## config.mk

```make
export PLATFORM = asap7
export DESIGN_NAME = alu_seq_ctrl
export DESIGN_NICKNAME = d
export VERILOG_FILES = /design/src/rtl/alu_pkg.sv /design/src/rtl/alu_mult_iter.sv /design/src/rtl/alu_seq_ctrl.sv
export SDC_FILE = /design/constraint.sdc
export NUM_CORES = 1
export LEC_CHECK = 0
export ABC_AREA = 1
export CAP_MARGIN = 0
export CORE_MARGIN = 3
export CORE_UTILIZATION = 60
export CORNER = TC
export DETAILED_ROUTE_END_ITERATION = 10
export DONT_BUFFER_PORTS = 1
export PLACE_DENSITY_LB_ADDON = 0.25
export SYNTH_ARGS = -nofsm -noshare
export SYNTH_HDL_FRONTEND = slang
export SYNTH_SLANG_ARGS = --single-unit
export TNS_END_PERCENT = 20
```

## constraint.sdc

```tcl
# times in ps, capacitances in fF
create_clock -name CLK -period 480 [get_ports CLK]
set_input_delay 0 -clock CLK [delete_from_list [all_inputs] [get_ports CLK]]
set_output_delay 0 -clock CLK [all_outputs]
set_load 2 [all_outputs]
```

## src/rtl/alu_pkg.sv

```systemverilog
// rtl/alu_pkg.sv - shared ALU op codes, SEL codes and sequencer state encoding
package alu_pkg;

   localparam int WIDTH_DEF = 8;
   localparam int CNT_W_DEF = 4;

   // SEL codes equal the op codes so the output mux and this sequencer stay in step
   localparam logic [2:0] OP_FWD = 3'b000;
   localparam logic [2:0] OP_ADD = 3'b001;
   localparam logic [2:0] OP_AND = 3'b010;
   localparam logic [2:0] OP_OR  = 3'b011;
   localparam logic [2:0] OP_MUL = 3'b100;
   localparam logic [2:0] OP_SL  = 3'b101;
   localparam logic [2:0] OP_SR  = 3'b110;
   localparam logic [2:0] OP_ILL = 3'b111;

   localparam logic [1:0] ST_IDLE  = 2'd0;
   localparam logic [1:0] ST_MUL   = 2'd1;
   localparam logic [1:0] ST_SHIFT = 2'd2;

endpackage

```

## src/rtl/alu_mult_iter.sv

```systemverilog
// rtl/alu_mult_iter.sv - shift-add multiplier datapath, one partial product per step
module alu_mult_iter
   import alu_pkg::*;
#(
   parameter int WIDTH = WIDTH_DEF,
   parameter int CNT_W = CNT_W_DEF
) (
   input  logic             clk_i,
   input  logic             resetn_i,
   input  logic             load_i,
   input  logic             step_i,
   input  logic [WIDTH-1:0] a_i,
   input  logic [WIDTH-1:0] b_i,
   output logic [WIDTH-1:0] acc_next_o,
   output logic             last_o
);

   localparam logic [CNT_W-1:0] CNT_ONE  = {{(CNT_W-1){1'b0}}, 1'b1};
   localparam logic [CNT_W-1:0] CNT_LOAD = WIDTH[CNT_W-1:0];

   logic [WIDTH-1:0] mcand_q;
   logic [WIDTH-1:0] mplier_q;
   logic [WIDTH-1:0] acc_q;
   logic [CNT_W-1:0] count_q;

   // acc_next_o is the accumulator after the current step; the parent latches it on the last one
   assign acc_next_o = acc_q + (mplier_q[0] ? mcand_q : '0);
   assign last_o     = (count_q == CNT_ONE);

   always_ff @(posedge clk_i) begin
      if (!resetn_i) begin
         mcand_q  <= '0;
         mplier_q <= '0;
         acc_q    <= '0;
         count_q  <= '0;
      end else if (load_i) begin
         mcand_q  <= a_i;
         mplier_q <= b_i;
         acc_q    <= '0;
         count_q  <= CNT_LOAD;
      end else if (step_i) begin
         acc_q    <= acc_next_o;
         mcand_q  <= {mcand_q[WIDTH-2:0], 1'b0};
         mplier_q <= {1'b0, mplier_q[WIDTH-1:1]};
         count_q  <= count_q - CNT_ONE;
      end
   end

endmodule

```

## src/rtl/alu_seq_ctrl.sv

```systemverilog
// rtl/alu_seq_ctrl.sv - ALU request sequencer: SEL generation plus multi-cycle mult/shift results
module alu_seq_ctrl
   import alu_pkg::*;
#(
   parameter int WIDTH = WIDTH_DEF,
   parameter int CNT_W = CNT_W_DEF
) (
   input  logic             CLK,
   input  logic             RESET,
   input  logic             START,
   input  logic [2:0]       ALUOP,
   input  logic [WIDTH-1:0] DATA1,
   input  logic [WIDTH-1:0] DATA2,
   output logic [2:0]       SEL,
   output logic [WIDTH-1:0] MULT_RES,
   output logic [WIDTH-1:0] SL_RES,
   output logic [WIDTH-1:0] SR_RES,
   output logic             BUSY,
   output logic             DONE,
   output logic             ERR
);

   localparam logic [CNT_W-1:0] CNT_ONE = {{(CNT_W-1){1'b0}}, 1'b1};
   localparam logic [WIDTH-1:0] W_LIM   = WIDTH[WIDTH-1:0];

   logic [1:0]       state_q;
   logic [2:0]       sel_q;
   logic [WIDTH-1:0] mult_res_q;
   logic [WIDTH-1:0] sl_res_q;
   logic [WIDTH-1:0] sr_res_q;
   logic             busy_q;
   logic             done_q;
   logic             err_q;
   logic [WIDTH-1:0] shadow_q;
   logic [CNT_W-1:0] scnt_q;
   logic             shl_q;

   logic [WIDTH-1:0] shadow_d;
   logic [WIDTH-1:0] imm_res;
   logic             imm_shift;
   logic             mult_load;
   logic             mult_step;
   logic             mult_last;
   logic [WIDTH-1:0] mult_acc_next;

   assign mult_load = (state_q == ST_IDLE) && START && (ALUOP == OP_MUL);
   assign mult_step = (state_q == ST_MUL);

   alu_mult_iter #(
      .WIDTH (WIDTH),
      .CNT_W (CNT_W)
   ) u_mult (
      .clk_i      (CLK),
      .resetn_i   (RESET),
      .load_i     (mult_load),
      .step_i     (mult_step),
      .a_i        (DATA1),
      .b_i        (DATA2),
      .acc_next_o (mult_acc_next),
      .last_o     (mult_last)
   );

   // Zero and out-of-range shift amounts resolve in IDLE without entering SHIFT
   assign imm_shift = (DATA2 == '0) || (DATA2 >= W_LIM);
   assign imm_res   = (DATA2 == '0) ? DATA1 : '0;
   assign shadow_d  = shl_q ? {shadow_q[WIDTH-2:0], 1'b0} : {1'b0, shadow_q[WIDTH-1:1]};

   always_ff @(posedge CLK) begin
      if (!RESET) begin
         state_q    <= ST_IDLE;
         sel_q      <= OP_FWD;
         mult_res_q <= '0;
         sl_res_q   <= '0;
         sr_res_q   <= '0;
         busy_q     <= 1'b0;
         done_q     <= 1'b0;
         err_q      <= 1'b0;
         shadow_q   <= '0;
         scnt_q     <= '0;
         shl_q      <= 1'b0;
      end else begin
         done_q <= 1'b0;
         err_q  <= 1'b0;
         case (state_q)
            ST_IDLE: begin
               if (START) begin
                  case (ALUOP)
                     OP_FWD, OP_ADD, OP_AND, OP_OR: begin
                        sel_q  <= ALUOP;
                        done_q <= 1'b1;
                     end
                     OP_MUL: begin
                        sel_q   <= ALUOP;
                        busy_q  <= 1'b1;
                        state_q <= ST_MUL;
                     end
                     OP_SL, OP_SR: begin
                        sel_q <= ALUOP;
                        if (imm_shift) begin
                           if (ALUOP == OP_SL) sl_res_q <= imm_res;
                           else                sr_res_q <= imm_res;
                           done_q <= 1'b1;
                        end else begin
                           shadow_q <= DATA1;
                           scnt_q   <= DATA2[CNT_W-1:0];
                           shl_q    <= (ALUOP == OP_SL);
                           busy_q   <= 1'b1;
                           state_q  <= ST_SHIFT;
                        end
                     end
                     default: begin
                        done_q <= 1'b1;
                        err_q  <= 1'b1;
                     end
                  endcase
               end
            end
            ST_MUL: begin
               if (mult_last) begin
                  mult_res_q <= mult_acc_next;
                  busy_q     <= 1'b0;
                  done_q     <= 1'b1;
                  state_q    <= ST_IDLE;
               end
            end
            ST_SHIFT: begin
               shadow_q <= shadow_d;
               scnt_q   <= scnt_q - CNT_ONE;
               if (scnt_q == CNT_ONE) begin
                  if (shl_q) sl_res_q <= shadow_d;
                  else       sr_res_q <= shadow_d;
                  busy_q  <= 1'b0;
                  done_q  <= 1'b1;
                  state_q <= ST_IDLE;
               end
            end
            default: state_q <= ST_IDLE;
         endcase
      end
   end

   assign SEL      = sel_q;
   assign MULT_RES = mult_res_q;
   assign SL_RES   = sl_res_q;
   assign SR_RES   = sr_res_q;
   assign BUSY     = busy_q;
   assign DONE     = done_q;
   assign ERR      = err_q;

endmodule

```

==> results.md <==
- Status: complete, no violations
- R2R cell count: 10
- Final RePlAce weighted congestion: 0.5488
- Chip height: around 16 µm
- Critical Path AT: about 430 ps
- Filler cell count in the final layout: ~450
- Syn avg cell area: between 0.1 and 0.15 µm²
- PwrDens: about 6000 nW/µm²
- Final period util: 0.7827
- Die area: roughly 260 µm²
- Post-CTS setup buffer count: 0
- CP peak stage delay: a little over 80 ps
- Post-synth top area share: 0.3440
- Flops & latches, synth: 73
- Core area: between 90 and 100 µm²
- Nets: 640
- Ys flop type: DFFHQNx1
- Initial Utilization: 0.6304
- Slew Limit Fails: 0
- Synth-to-Final Area Change: 17.13%
- Worst vdd ir: 1.975 mV
- Layout cell share with drive strength beyond 1: 0.3280
- TritonCTS clock tree: built
- First-pass GRT wire length: 2.156 mm
- CP delay by family, top: simple AND/OR/NAND/NOR gates
- H-tree level count: 3
- Worst Clk Skew: 6.819 ps
- Hold slack: ~6.1 ps
- Vias in the first global route: between 4k and 5k
- GRT Resource Usage Total: 0.06252
- Die Wd: around 16 µm
- Slowest cell on crit path: DFFHQNx1
- Antenna Violating Nets Remaining: 0
- WL M3: roughly 650 µm
- Reg2reg setup slack: 104 ps
- Leading post-synthesis cells by cell area: DFFHQNx1 (34%), AOI21x1 (11%), NAND2x1 (8.1%), INVx1 (6.7%), NOR2x1 (5.2%)
- Wire per inst: slightly below 2 µm
- Routed M4 length: roughly 170 µm
- Kind of critical path: flip-flop to flip-flop
- # rows: 36
- Cell depth of the worst hold path: 2
- Hold_sp: RESET
- Inserted Diodes: 0
- Min Tclk post-route: between 300 and 400 ps
- Sequential share of the synthesized area: 0.3440
- Highest clock rate: roughly 2700 MHz
- CP Cell Sequence: INVx3, NAND2x2, NOR2x2, AOI21x1, INVx1, NAND2x2, OAI21x1, BUFx2, AOI21x1, BUFx2
- Synth Cell Area: ~62 µm²
- Yosys top cell by area: DFFHQNx1
- Req. time, crit path: 534 ps
- First-iteration detailed-routing DRC count: roughly 150
- Asr flop ratio synth: 0
- Hold path endpoint: u_mult.mcand_q[0]
- Design Area, Final: 72.48 µm²
- Final setup vio count: 0
- RSZ-0062 raised after global routing: no
- Slew @ Worst Pin: a little over 200 ps
- Max-cap viol count: 0
- Post-CTS sizing: 0
- Layout Cells excl Fill: roughly 690
- WP buf/inv: 4
- Post-synthesis cell type count: 28
- Routed WL: ~1.3 mm
- Cell with the most instances after synthesis: INVx1
- Post-Place Cell Area: 62.66 µm²
- Longest Clk Path Bufs: 2
- Slew HR: 0.3669
- Syn Inst Count: roughly 520
- R2r startpoint: state_q[1]
- CP Launch Type: flip-flop
- Detailed-placement wirelength estimate: ~950 µm
- Largest net degree at the start of global routing: 37
- Post-Place Cells: between 500 and 600
- Clock Latency Late Sink: around 66 ps
- Detailed-route via count: between 4k and 5k
- Leak pwr: approximately 68 nW
- Clock buffer count from CTS: 9
- GRT overflow: 0
- Hold_buf cts: approximately 110
- Setup crit end kind: flip-flop
- Port Buf Inserts: 0
- Syn Nets: roughly 540
- Clk Tree Root Cell: BUFx2
- Via density: 6.731
- M2 WL: 451 µm
- Router iterations before antenna repair: 4
- Clk sink count: 73
- Setup TNS: 0 ps
- YS warnings: 1
- CP max FO: 16
- Hold WC Path Type: input port to flip-flop
- RR Endpoint: SL_RES[0]
- Final Hold Viols: 0
- Synth cell count leaders: INVx1 (95), DFFHQNx1 (73), AOI21x1 (60)
- Residual DRC count: 0
- # IOs: 52
- Reg clk slew, reported paths: between 30 and 40 ps
-- cells in the final DEF, fill, tap and decap left out, types with 24 or more instances in the layout --
cell type  instances
BUFx2            114
INVx1             94
AO21x1            34
DFFHQNx1          73
NAND2x1           57
NOR2x1            37
AOI21x1           60
OAI21x1           24
AND2x2            28
OA21x2            24
-- worst max path at each step --
stage	start	cells past startpoint	slack (ps)	endpoint
global route	state_q[1]	10	89	SL_RES[3]
detailed placement	state_q[1]	8	126	SR_RES[6]
global placement	state_q[1]	8	134	SR_RES[0]
finish	state_q[1]	10	104	SL_RES[0]
floorplan	u_mult.mplier_q[0]	10	173	u_mult.acc_q[6]
CTS	state_q[1]	10	111	SL_RES[0]
-- final cells by class --
| cell class | instances | area [µm²] | share of cell area |
|---|---|---|---|
| multi-input cells | 328 | 34.69 | 0.4786 |
| flip-flops and latches | 73 | 21.29 | 0.2937 |
| repair buffers | 108 | 7.917 | 0.1092 |
| inverters | 97 | 4.330 | 0.05975 |
| well taps | 72 | 2.100 | 0.02897 |
| clock buffers | 15 | 2.085 | 0.02877 |
| clock inverters | 1 | 0.07290 | 0.001006 |
-- stage by stage --
| step | power, mW | utilization | worst slack [ps] |
|---|---|---|---|
| finish | 0.4319 | 0.7384 | 104.3 |
| global route | 0.4434 | 0.7384 | 88.62 |
| CTS | 0.4311 | 0.7384 | 110.9 |
| detailed placement | 0.2752 | 0.6384 | 125.9 |
| global placement | 0.2744 | 0.6384 | 134.4 |
| floorplan | 0.2722 | - | 173.2 |
-- cell families after synthesis --
family | after synthesis | synth area share
buffers and inverters | 117 | 0.09543
and+or+nand+nor | 144 | 0.2184
DFF | 73 | 0.3440
xor gates and xnor gates | 18 | 0.04665
AOI/OAI and AO/OA | 165 | 0.2922
adders and majority gates | 1 | 0.003299
-- routing by layer --
metal	up-vias	part of all wire	GRT usage
M2	2468	0.34	0.1258
M6	0	0	0
M3	292	0.49	0.1252
M4	53	0.12	0.02742
M1	1858	-	-
M5	0	0.049	0.02543
M7	-	0	0
-- flip-flops by register name, indices dropped and copies added (netlist names) --
signal	flops
shl_q	1
u_mult.count_q	4
u_mult.mplier_q	8
SL_RES	8
BUSY	1
MULT_RES	8
u_mult.mcand_q	8
ERR	1
shadow_q	8
state_q	2
u_mult.acc_q	8
scnt_q	4
DONE	1
SEL	3
SR_RES	8
-- where the power goes --
part	leakage (nW)	switching [mW]	total, mW	internal, mW
Clock	2.84	0.0661	0.147	0.0807
Combinational	49.3	0.0550	0.0900	0.0349
Sequential	16.1	0.00531	0.195	0.190
No activity file was read; power rests on OpenSTA's default activity.
